==> config.mk <==
export PLATFORM = asap7
export DESIGN_NAME = vga_bar_render
export DESIGN_NICKNAME = d
export VERILOG_FILES = /design/src/rtl/vga_bar_render.sv
export SDC_FILE = /design/constraint.sdc
export NUM_CORES = 1
export LEC_CHECK = 0
export BUFFER_PORTS_ARGS = -buffer_cell BUFx3_ASAP7_75t_R
export CAP_MARGIN = 15
export CELL_PAD_IN_SITES_DETAIL_PLACEMENT = 1
export CELL_PAD_IN_SITES_GLOBAL_PLACEMENT = 2
export CORE_UTILIZATION = 42
export CORNER = BC
export DETAILED_ROUTE_END_ITERATION = 6
export PLACE_DENSITY = 0.86
export SYNTH_ARGS = -nofsm -noshare
export SYNTH_HDL_FRONTEND = slang
export SYNTH_SLANG_ARGS = --single-unit
==> constraint.sdc <==
# times in ps, capacitances in fF
create_clock -name clk -period 1310 [get_ports clk]
set_input_delay 196.5 -clock clk [delete_from_list [all_inputs] [get_ports clk]]
set_output_delay 196.5 -clock clk [all_outputs]
set_load 1 [all_outputs]
==> src/rtl/vga_bar_render.sv <==
// vga_bar_render: pixel-colour stage behind the 640x480 VGA sync generator.
// Renders the latest XADC sample as a vertical bar with green/yellow/red
// threshold colouring. The output is a two-stage pipeline that advances on
// the rising edge of the 25 MHz p_tick. Syncs are delayed by the same amount
// so they stay aligned with rgb.
// Build option: define VGA_BAR_PEAK_HOLD_EN to add a white peak-marker line
// that decays by one row every DECAY_FRAMES frames.
module vga_bar_render #(
    parameter int unsigned BAR_X0       = 300,
    parameter int unsigned BAR_W        = 40,
    parameter int unsigned LVL_WARN     = 320,
    parameter int unsigned LVL_CRIT     = 420,
    parameter logic [11:0] BG_COLOR     = 12'h112,
    parameter int unsigned DECAY_FRAMES = 8
) (
    input  logic        clk,
    input  logic        rst,
    input  logic        p_tick,
    input  logic        video_on,
    input  logic [9:0]  pixel_x,
    input  logic [9:0]  pixel_y,
    input  logic        hsync_n_i,
    input  logic        vsync_n_i,
    input  logic [11:0] sample_data,
    input  logic        sample_valid,
    output logic        sample_ready,
    output logic [11:0] rgb,
    output logic        hsync_n_o,
    output logic        vsync_n_o
);

    localparam logic [9:0]  X_LO       = 10'(BAR_X0);
    localparam logic [9:0]  X_HI       = 10'(BAR_X0 + BAR_W);
    localparam logic [9:0]  LVL_WARN_V = 10'(LVL_WARN);
    localparam logic [9:0]  LVL_CRIT_V = 10'(LVL_CRIT);
    localparam logic [11:0] COL_RED    = 12'hF00;
    localparam logic [11:0] COL_YEL    = 12'hFF0;
    localparam logic [11:0] COL_GRN    = 12'h0F0;

    // Scale a 12-bit sample to a bar height of 0..479 rows.
    function automatic logic [9:0] bar_height(input logic [11:0] lvl);
        return 10'((20'(lvl) * 20'd15) >> 7);
    endfunction

    logic        p_tick_q;
    logic        tick_en;
    logic        frame_upd;
    logic        accept;
    logic        full;
    logic [11:0] shadow;
    logic [11:0] active;
    logic [9:0]  h_act;
    logic        in_col;
    logic [9:0]  row_lvl;

    logic        s1_in_bar;
    logic [9:0]  s1_row_lvl;
    logic        s1_video_on;
    logic        s1_hsync_n;
    logic        s1_vsync_n;
    logic [11:0] rgb_next;

    // Edge-detect the pixel square wave so everything stays on clk.
    always_ff @(posedge clk or posedge rst) begin
        if (rst) begin
            p_tick_q <= 1'b0;
        end else begin
            p_tick_q <= p_tick;
        end
    end

    assign tick_en = p_tick & ~p_tick_q;

    // s1_vsync_n holds vsync as seen on the previous tick, so a 1->0 step marks a new frame.
    assign frame_upd    = tick_en & s1_vsync_n & ~vsync_n_i;
    assign accept       = sample_valid & ~full;
    assign sample_ready = ~full;

    // Shadow register and its full flag; a pending sample is only consumed at a frame boundary.
    always_ff @(posedge clk or posedge rst) begin
        if (rst) begin
            shadow <= '0;
            full   <= 1'b0;
        end else begin
            if (accept) begin
                shadow <= sample_data;
            end
            if (frame_upd && full) begin
                full <= 1'b0;
            end else if (accept) begin
                full <= 1'b1;
            end
        end
    end

    // Displayed level changes only at the vsync falling edge so a frame is never torn.
    always_ff @(posedge clk or posedge rst) begin
        if (rst) begin
            active <= '0;
        end else if (frame_upd && full) begin
            active <= shadow;
        end
    end

    assign h_act   = bar_height(active);
    assign in_col  = (pixel_x >= X_LO) && (pixel_x < X_HI);
    assign row_lvl = 10'd479 - pixel_y;

`ifdef VGA_BAR_PEAK_HOLD_EN
    localparam int unsigned DCNT_W = (DECAY_FRAMES > 1) ? $clog2(DECAY_FRAMES) : 1;
    localparam logic [DCNT_W-1:0] DCNT_RELOAD = DCNT_W'(DECAY_FRAMES - 1);

    logic [9:0]        peak;
    logic [DCNT_W-1:0] decay_cnt;
    logic [9:0]        h_next;
    logic              peak_line;
    logic              s1_peak_line;

    // Height that becomes visible at this frame boundary.
    assign h_next = full ? bar_height(shadow) : h_act;

    // Peak tracker: a new maximum reloads the decay down-counter; at terminal count the peak drops one row.
    always_ff @(posedge clk or posedge rst) begin
        if (rst) begin
            peak      <= '0;
            decay_cnt <= '0;
        end else if (frame_upd) begin
            if (h_next > peak) begin
                peak      <= h_next;
                decay_cnt <= DCNT_RELOAD;
            end else if (decay_cnt == '0) begin
                if (peak != '0) begin
                    peak <= peak - 10'd1;
                end
                decay_cnt <= DCNT_RELOAD;
            end else begin
                decay_cnt <= decay_cnt - 1'b1;
            end
        end
    end

    assign peak_line = in_col && (peak != '0) &&
                       ((row_lvl == peak) || (row_lvl == peak - 10'd1));

    // Peak-line flag travels alongside the other stage-1 terms.
    always_ff @(posedge clk or posedge rst) begin
        if (rst) begin
            s1_peak_line <= 1'b0;
        end else if (tick_en) begin
            s1_peak_line <= peak_line;
        end
    end
`endif

    // Stage 1: geometry decisions and sync capture for the current pixel.
    always_ff @(posedge clk or posedge rst) begin
        if (rst) begin
            s1_in_bar   <= 1'b0;
            s1_row_lvl  <= '0;
            s1_video_on <= 1'b0;
            s1_hsync_n  <= 1'b1;
            s1_vsync_n  <= 1'b1;
        end else if (tick_en) begin
            s1_in_bar   <= video_on && in_col && (pixel_y >= (10'd480 - h_act));
            s1_row_lvl  <= row_lvl;
            s1_video_on <= video_on;
            s1_hsync_n  <= hsync_n_i;
            s1_vsync_n  <= vsync_n_i;
        end
    end

    // Colour priority: blanking, then peak marker, then threshold bands, then background.
    always_comb begin
        rgb_next = BG_COLOR;
        if (!s1_video_on) begin
            rgb_next = '0;
        end
`ifdef VGA_BAR_PEAK_HOLD_EN
        else if (s1_peak_line) begin
            rgb_next = 12'hFFF;
        end
`endif
        else if (s1_in_bar && (s1_row_lvl >= LVL_CRIT_V)) begin
            rgb_next = COL_RED;
        end else if (s1_in_bar && (s1_row_lvl >= LVL_WARN_V)) begin
            rgb_next = COL_YEL;
        end else if (s1_in_bar) begin
            rgb_next = COL_GRN;
        end
    end

    // Stage 2: registered colour and matching sync outputs.
    always_ff @(posedge clk or posedge rst) begin
        if (rst) begin
            rgb       <= '0;
            hsync_n_o <= 1'b1;
            vsync_n_o <= 1'b1;
        end else if (tick_en) begin
            rgb       <= rgb_next;
            hsync_n_o <= s1_hsync_n;
            vsync_n_o <= s1_vsync_n;
        end
    end

endmodule
==> results of run 1 <==
==> metrics by stage <==
stage          util, %  instances  setup slack (ps)  instance area (um^2)
2_1_floorplan        -        400               782                  50.8
5_1_grt           50.4        520               733                  57.1
6_report          50.4        520               751                  57.1
3_3_place_gp      49.8        513               757                  56.3
4_1_cts           50.4        520               750                  57.1
3_5_place_dp      49.8        513               754                  56.3
==> area by class of cell <==
type                            count  area (um^2)
Tap cell                           78         2.27
Clock buffer                        6        0.685
Clock inverter                      1       0.0875
Sequential cell                    45         17.1
Multi-Input combinational cell    250         28.7
Timing Repair Buffer               49         4.29
Tie cell                           48         2.10
Fill cell                         778         56.1
Inverter                           43         1.88
==> cells by family (layout without fill, tap and decap cells) <==
| logic type | Yosys count | after routing | synth area share (%) |
|---|---|---|---|
| compound gates | 90 | 90 | 21.2 |
| xor+xnor | 23 | 23 | 7.60 |
| fa+ha+maj | 21 | 21 | 8.34 |
| buf+inv | 57 | 99 | 5.95 |
| flops | 45 | 45 | 35.0 |
| other cells | 2 | 48 | 0.179 |
| simple gates | 116 | 116 | 21.7 |
==> synthesized netlist by cell type (all sizes together) (2+ instances only) <==
| master | number | area [um^2] |
|---|---|---|
| XNOR2 | 15 | 2.41 |
| AO21 | 16 | 1.40 |
| AND4 | 4 | 0.423 |
| INV | 43 | 1.88 |
| NOR2 | 13 | 1.14 |
| OA31 | 2 | 0.437 |
| OAI21 | 2 | 0.233 |
| OA211 | 5 | 0.583 |
| BUF | 14 | 1.02 |
| DFFASRHQN | 45 | 17.1 |
| NAND2 | 44 | 3.85 |
| AND2 | 15 | 1.31 |
| AO22 | 5 | 0.656 |
| FA | 18 | 3.67 |
| XOR2 | 8 | 1.30 |
| AO221 | 4 | 0.583 |
| OR3 | 12 | 1.09 |
| NAND3 | 2 | 0.321 |
| OA21 | 42 | 4.29 |
| OR2 | 8 | 0.700 |
| OR4 | 3 | 0.321 |
| AOI21 | 5 | 0.583 |
| MAJ | 3 | 0.394 |
| AND3 | 12 | 1.05 |
==> layer usage <==
layer  up-vias  part of all wire, %  global-route usage (%)
M4          28                  4.9                    1.82
M7           -                    0                       0
M1        1270                    -                       -
M6           0                    0                       0
M5           0                  2.7                    1.50
M2        1822                   41                    14.8
M3          95                   52                    13.7
==> flip-flops by register name, indices dropped and copies added, names as in the netlist, 5 cells and up <==
name	cells
active	12
s1_row_lvl	8
shadow	12
rgb	5
==> how the worst max path moves through the flow <==
| stage | from | endpoint | slack (ps) | cells past startpoint |
|---|---|---|---|---|
| floorplan | active[2] | s1_in_bar | 782 | 17 |
| global placement | active[2] | s1_in_bar | 757 | 17 |
| detailed placement | active[2] | s1_in_bar | 754 | 17 |
| CTS | active[2] | s1_in_bar | 750 | 17 |
| global route | active[2] | s1_in_bar | 733 | 17 |
| finish | active[2] | s1_in_bar | 751 | 17 |
==> summary.md, run 1 <==
| Metric | Value |
|---|---|
| Post-synth top flop | DFFASRHQNx1 |
| Worst reg2reg path depth | 17 |
| Final period util | 42.7% |
| CP most frequent cell | OA211x2 |
| R2R Setup Slk | 751 ps |
| Clk buf depth | 2 |
| Slowest stage delay, CP | 67 ps |
| Post CTS Setup Buffer Count | 0 |
| Largest net degree at the start of global routing | 46 |
| Tmin final | 559 ps |
| Hold Path Stages | 1 |
| Most frequent cells in the layout | BUFx3, DFFASRHQNx1, TIEHIx1 |
| Outcome | completed |
| Clock transition at path regs | 20 ps |
| Share of layout cells above drive strength 1 | approximately 36% |
| Crit start category | register |
| Grt ovf | 0 |
| Final wirelength | 820 um |
| Flops & latches, synth | between 40 and 50 |
| Unrepaired setup endpoints after global routing | no |
| Initial Util | 43.1% |
| Post-synthesis sequential area ratio | 35.0% |
| Core box area | 113 um^2 |
| Full die area | 163 um^2 |
| Crit-path slowest cell | FAx1 |
| Vias in the first global route | approximately 3300 |
| Worst skew pair latency | 43 ps |
| Clock sink count | 45 |
| Cell count after synthesis | 354 |
| Routed Antenna Nets | 0 |
| Row count | 39 |
| I/O Buffers | 48 |
| GPL Wtd Cong | 0.523 |
| Worst setup path class | reg2reg |
| CP max FO | 6 |
| Ports | between 50 and 60 |
| Synth warn | 1 |
| Setup Total Neg Slack | 0 ps |
| Final hold violations | 0 |
| CTS tree | built |
| First-pass GRT wire length | roughly 1500 um |
| Area Growth Syn to Fin | 17.1% |
| H-tree depth | 2 |
| Critical Path RT | 1350 ps |
| Crit-path cells | INVx1 -> FAx1 -> FAx1 -> NOR2x1 -> OR4x1 -> OA211x2 -> AO21x1 -> AOI21x1 -> AOI221x1 -> OA211x2 -> OR5x1 -> AO222x2 -> OR4x1 -> AO22x1 -> OA22x2 -> OA211x2 -> OA31x2 |
| Worst path buffer plus inverter count | 1 |
| Final #Nets | 499 |
| Initial drt markers | 81 |
| Routed wl M3 | between 400 and 500 um |
| M4 wire length | 40 um |
| Post-synth cell types | 42 |
| Commonest non-fill, non-tap cell in the layout | BUFx3 |
| Pins over their slew limit | 0 |
| Fmax | roughly 1800 MHz |
| Die W | about 13 um |
| Delay-heaviest family, CP | compound AO/OA/AOI/OAI gates |
| Die Ht | approximately 13 um |
| R2R Path Start | active[2] |
| Number of remaining DRC errors | 0 |
| Worst Path Arrival | 599 ps |
| Root buffer cell | BUFx4 |
| CP endpoint kind | register |
| Mapped Area | roughly 49 um^2 |
| Final HPWL DP | around 670 um |
| Hold crit path type | reg2reg |
| Total CTS buffers | 5 |
| Relative slew margins | 51.4% |
| Worst Clk Skew | 2.80 ps |
| Hold-fix buffers at CTS | 0 |
| Hold_sp | s1_row_lvl[3] |
| Worst r2r dst | s1_in_bar |
| Final setup violating endpoints | 0 |
| N_diodes | 0 |
| Number of vias per cell | 6.18 |
| Avg Inst Size Synth | approximately 0.14 um^2 |
| GR Util All Layers | between 6 and 7% |
| WL M2 | 334 um |
| Vias | 3215 |
| Ys async rst share | 100% |
| Resized cells post-CTS | 0 |
| DR WL/cell | 1.58 um |
| Hold WS | 39.3 ps |
| Worst-margin pin slew | ~160 ps |
| First-pass DRT Iterations | 3 |
| WHS Endpoint | s1_row_lvl[3] |
| # Max-Cap Violations | 0 |
Power of run 1 is left out: the tool's default activity adds up to more than one toggle a clock period on the data nets, which glitch-free logic cannot reach.
==> inputs of run 2 (changes only) <==
Settings changed: ABC_AREA set to 1, CORE_UTILIZATION 42 to 34, PLACE_DENSITY 0.86 to 0.76.
Clock period 1310 ps to 450 ps, I/O delays scaled along.
==> summary.md, run 2 <==
| Metric | Value |
|---|---|
| CTS tree | built |
| Number of vias per cell | 5.59 |
| Clock sink count | 45 |
| H-tree depth | 2 |
| Most frequent cells in the layout | INVx1, BUFx3, NOR2x1 |
| Row count | 45 |
| Yosys top cell area share | 32.4% |
| Final period util | 94.8% |
| Worst Clk Skew | around 3 ps |
| Core box area | 150 um^2 |
| Final HPWL DP | 736 um |
| Unrepaired setup endpoints after global routing | no |
| Sequential Area | 17.1 um^2 |
| Worst Path Arrival | 457 ps |
| Hold crit path type | in2reg |
| Initial drt markers | 118 |
| Root buffer cell | BUFx4 |
| Commonest non-fill, non-tap cell in the layout | INVx1 |
| Synth cell count leaders | INVx1, NOR2x1, AO21x1, DFFASRHQNx1, AOI21x1 |
| Area Growth Syn to Fin | 18.7% |
| Crit start category | register |
| Worst slack at placement | -19.7 ps |
| Tmin final | 427 ps |
| First-pass DRT Iterations | 3 |
| Non-Filler Instances | 608 |
| Mapped Area | 52.6 um^2 |
| Core Util, Final | between 40% and 50% |
| Clk buf depth | 2 |
| Share of layout cells above drive strength 1 | 24.9% |
| # fillers | 991 |
| Die W | 14.4 um |
| Crit-path slowest cell | DFFASRHQNx1 |
| Relative slew margins | around half |
| Worst-margin pin slew | 154 ps |
| Hold-fix buffers at CTS | 0 |
| Clock transition at path regs | 19 ps |
| DR WL/cell | 1.43 um |
| Number of remaining DRC errors | 0 |
| Total CTS buffers | 5 |
| Delay-heaviest family, CP | simple AND/OR/NAND/NOR gates |
| I/O Buffers | 48 |
| Vias in the first global route | 3469 |
| Ports | 54 |
| Outcome | completed |
| Worst setup path class | reg2reg |
| Worst setup margin | 23.5 ps |
| Worst path buffer plus inverter count | 4 |
| Post-Place Cells | 594 |
| Initial Util | 35.0% |
| CP endpoint kind | register |
| Routed Antenna Nets | 0 |
| Leading registers by flop count | active (12), shadow (12), s1_row_lvl (8) |
| CP max FO | 5 |
| Multi-input gate area | approximately 31 um^2 |
| # Max-Cap Violations | 0 |
| Fmax | about 2300 MHz |
| Full die area | around 210 um^2 |
| First-pass GRT wire length | 1530 um |
| Final #Nets | 574 |
| Crit-path cells | INVx1 -> FAx1 -> INVx1 -> FAx1 -> BUFx3 -> XNOR2x2 -> AND2x2 -> AOI21x1 -> INVx1 -> OAI21x1 -> AOI21x1 -> NOR2x2 -> NOR2x2 -> NAND2x2 -> NOR2x2 -> AOI21x1 -> AOI21x1 -> NOR3x1 -> AOI21x1 -> NAND2x1 -> OAI21x1 -> NAND2x1 |
| Worst skew pair latency | 44 ps |
| Slowest stage delay, CP | 44 ps |
| Grt ovf | 0 |
| N_diodes | 0 |
| Final wirelength | about 870 um |
| Top-count cell post-synth | INVx1 |
| Synth warn | 1 |
| Main area contributors after synthesis | DFFASRHQNx1, NOR2x1, AO21x1, FAx1, INVx1 |
| Avg Inst Size Synth | roughly 0.13 um^2 |
| Final setup violating endpoints | 0 |
| Cell count after synthesis | 416 |
| Post-synthesis sequential area ratio | 32.4% |
| GR Util All Layers | 5.44% |
| Post-synth cell types | 30 |
| Die Ht | 14.4 um |
| Hold WS | about 23 ps |
| Ys async rst share | 100% |
| GPL Wtd Cong | 0.523 |
| Post-synth top flop | DFFASRHQNx1 |
| Pins over their slew limit | 0 |
| Flops & latches, synth | 45 |
| Largest net degree at the start of global routing | 27 |
| Vias | 3400 |
| Critical Path RT | 481 ps |
| Final hold violations | 0 |
| Area leader, netlist | DFFASRHQNx1 |
| CP most frequent cell | AOI21x1 |
==> run 2: changes by cell type after synthesis, sizes merged, moves of 21 or more <==
cell	before	now
AO21	16	48
AOI21	5	26
OA21	42	7
OAI21	2	23
INV	43	85
NOR2	13	62
==> run 2: kinds of logic (layout without fill, tap and decap cells) <==
| kind of cell | after synthesis | in the layout | share of synthesized area, % |
|---|---|---|---|
| other | 2 | 48 | 0.166 |
| AOI/OAI and AO/OA | 109 | 109 | 21.5 |
| and+or+nand+nor | 127 | 127 | 24.9 |
| buffers and inverters | 99 | 155 | 9.17 |
| xor gates and xnor gates | 16 | 16 | 4.90 |
| adders and majority gates | 18 | 18 | 6.98 |
| DFF | 45 | 45 | 32.4 |
==> run 2: stage by stage <==
stage	setup TNS [ps]	cell area, um^2
5_1_grt	0	62.4
3_5_place_dp	-19.7	61.1
2_1_floorplan	0	54.6
3_3_place_gp	-14.4	61.1
6_report	0	62.4
4_1_cts	0	62.0
==> run 2: metal layers <==
metal	global-route usage (%)	vias up	share of wire, %	wire length (um)
M7	0	-	0	0
M6	0	0	0	0
M5	1.53	0	2.9	25
M4	1.90	28	5.4	47
M3	10.5	100	48	417
M2	12.7	1869	43	378
M1	-	1403	-	-
==> run 2: final cells by class <==
| type | instances | area share [%] |
|---|---|---|
| Multi-Input combinational cell | 270 | 49.1 |
| Sequential cell | 45 | 27.3 |
| Timing Repair Buffer | 62 | 8.69 |
| Inverter | 85 | 6.16 |
| Tap cell | 90 | 4.20 |
| Tie cell | 48 | 3.36 |
| Clock buffer | 7 | 1.05 |
| Clock inverter | 1 | 0.140 |
==> run 2: timing repair <==
item / in CTS / in global routing
pin swaps: 1 / 3
resized for setup: 0 / 2
setup buffers: 1 / 5
gates cloned: 0 / 0
endpoints found under the setup margin: 1 / 1
==> run 2: worst reg2reg max path: stages, from the launching register on <==
cell and delay, ps:
DFFASRHQNx1 44, INVx1 22, FAx1 37, INVx1 15
FAx1 36, BUFx3 18, XNOR2x2 27, AND2x2 17
AOI21x1 11, INVx1 9, OAI21x1 14, AOI21x1 18
NOR2x2 12, NOR2x2 18, NAND2x2 16, NOR2x2 17
AOI21x1 14, AOI21x1 12, NOR3x1 16, AOI21x1 10
NAND2x1 14, OAI21x1 9, NAND2x1 8
==> run 2: worst paths after layout <==
path / from / to / slack (ps) / cells past startpoint
hold reg to reg: s1_row_lvl[3] / s1_row_lvl[3] / 40 / 1
hold / removal: p_tick / p_tick_q / 23 / 1
min in group asynchronous: rst / rgb[1] / 55 / 2
setup reg to reg: active[2] / s1_in_bar / 23 / 22
max in group asynchronous: rst / s1_vsync_n / 308 / 3
setup / recovery: active[2] / s1_in_bar / 23 / 22
Power of run 2 is left out for the same reason.
==> inputs of run 3 (changes only) <==
Settings changed: CELL_PAD_IN_SITES_DETAIL_PLACEMENT 1 to 0, REMOVE_ABC_BUFFERS set to 1.
==> summary.md, run 3 (same netlist as run 2, synthesis figures left out) <==
| Metric | Value |
|---|---|
| # Max-Cap Violations | 0 |
| GPL Wtd Cong | 0.518 |
| Die Ht | 14.4 um |
| H-tree depth | 2 |
| Share of layout cells above drive strength 1 | 24.2% |
| Unrepaired setup endpoints after global routing | no |
| Outcome | completed |
| Final period util | between 90% and 100% |
| Number of vias per cell | 5.56 |
| Pins over their slew limit | 0 |
| Post-Place Cells | 594 |
| First-pass GRT wire length | between 1000 and 1500 um |
| Core Util, Final | 41.4% |
| CP endpoint kind | register |
| Final hold violations | 0 |
| Core box area | between 150 and 200 um^2 |
| Area Growth Syn to Fin | 18.2% |
| Design area | between 60 and 70 um^2 |
| Clock sink count | 45 |
| Largest net degree at the start of global routing | 26 |
| Die W | around 14 um |
| Final wirelength | 783 um |
| Worst setup path class | reg2reg |
| Row count | 45 |
| Commonest non-fill, non-tap cell in the layout | INVx1 |
| Fmax | 2360 MHz |
| Worst reg2reg path depth | 21 |
| Worst skew pair latency | 44 ps |
| Final setup violating endpoints | 0 |
| Initial drt markers | 86 |
| Final HPWL DP | about 670 um |
| Critical Path RT | 482 ps |
| Clk buf depth | 2 |
| CP max FO | 5 |
| N_diodes | 0 |
| Worst Clk Skew | 3.51 ps |
| Worst-margin pin slew | 157 ps |
| Routed Antenna Nets | 0 |
| Final #Nets | 569 |
| Number of remaining DRC errors | 0 |
| Most frequent cells in the layout | INVx1, NOR2x1, BUFx3 |
| Worst Path Arrival | 456 ps |
| Root buffer cell | BUFx4 |
| Total CTS buffers | 5 |
| Hold WS | about 22 ps |
| Leading registers by flop count | active (12), shadow (12), s1_row_lvl (8) |
| DP Area | 61.1 um^2 |
| Vias | between 3000 and 4000 |
| GR Util All Layers | 5.08% |
| Full die area | 209 um^2 |
| Ports | 54 |
| Clock transition at path regs | 22 ps |
| Non-Filler Instances | 603 |
| Crit start category | register |
| First-pass DRT Iterations | 2 |
| Initial Util | 35.0% |
| I/O Buffers | 48 |
| DR WL/cell | approximately 1.3 um |
| Hold Path Stages | 1 |
| Tmin final | 424 ps |
| Vias in the first global route | 3307 |
| Relative slew margins | 51.0% |
| Grt ovf | 0 |
| CTS tree | built |
| Hold crit path type | in2reg |
## run 3: cell count changes in the layout (fill, tap and decap cells not counted), sizes merged
cell,before,now
BUF,69,63
INV,86,87
## run 3: layout make-up
class                      count  area, um^2
fill                         776        88.0
multi-input combinational    270        30.6
sequential                    45        17.1
timing repair buffer          57        4.99
inverter                      85        3.85
tap                           90        2.62
tie                           48        2.10
clock buffer                   6       0.744
clock inverter                 2       0.190
## run 3: per-stage QoR
stage	setup TNS [ps]	setup slack, ps
2_1_floorplan	-10.7	-10.7
3_3_place_gp	-27.8	-27.8
3_5_place_dp	-32.5	-32.5
4_1_cts	0	14.2
5_1_grt	0	1.42
6_report	0	25.9
## run 3: path summary, 6_finish.rpt
kind                               startpoint       endpoint  slack [ps]
worst min-delay path                   p_tick       p_tick_q          22
worst min register to register  s1_row_lvl[3]  s1_row_lvl[3]          40
worst max register to register      active[2]      s1_in_bar          26
worst max-delay path                active[2]      s1_in_bar          26
max in group asynchronous                 rst      shadow[2]         320
min in group asynchronous                 rst  s1_row_lvl[8]          56
## run 3: worst max-delay path, cell delays in order (launching register included)
cell and delay (ps):
DFFASRHQNx1 46, INVx1 22, FAx1 34, INVx1 15, FAx1 46, XNOR2x2 33
AND2x2 17, AOI21x1 11, INVx1 10, OAI21x1 14, AOI21x1 18, NOR2x2 12
NOR2x2 19, NAND2x2 15, NOR2x2 17, AOI21x1 14, AOI21x1 12, NOR3x1 15
AOI21x1 9, NAND2x1 13, OAI21x1 8, NAND2x1 8
## run 3: timing repair
action                                  in CTS  in global routing
hold buffers                                 0                  0
endpoints found under the setup margin       1                  1
gates resized for setup                      0                  3
gates cloned                                 0                  0
setup buffers                                1                  0
pin swaps                                    1                  4
## run 3: routing by layer
| metal | up-vias | wire, um | GRT usage [%] |
|---|---|---|---|
| M5 | 0 | 28 | 1.71 |
| M1 | 1394 | - | - |
| M2 | 1843 | 339 | 11.7 |
| M4 | 26 | 43 | 1.77 |
| M6 | 0 | 0 | 0 |
| M7 | - | 0 | 0 |
| M3 | 92 | 372 | 9.72 |
Power of run 3 is left out for the same reason.
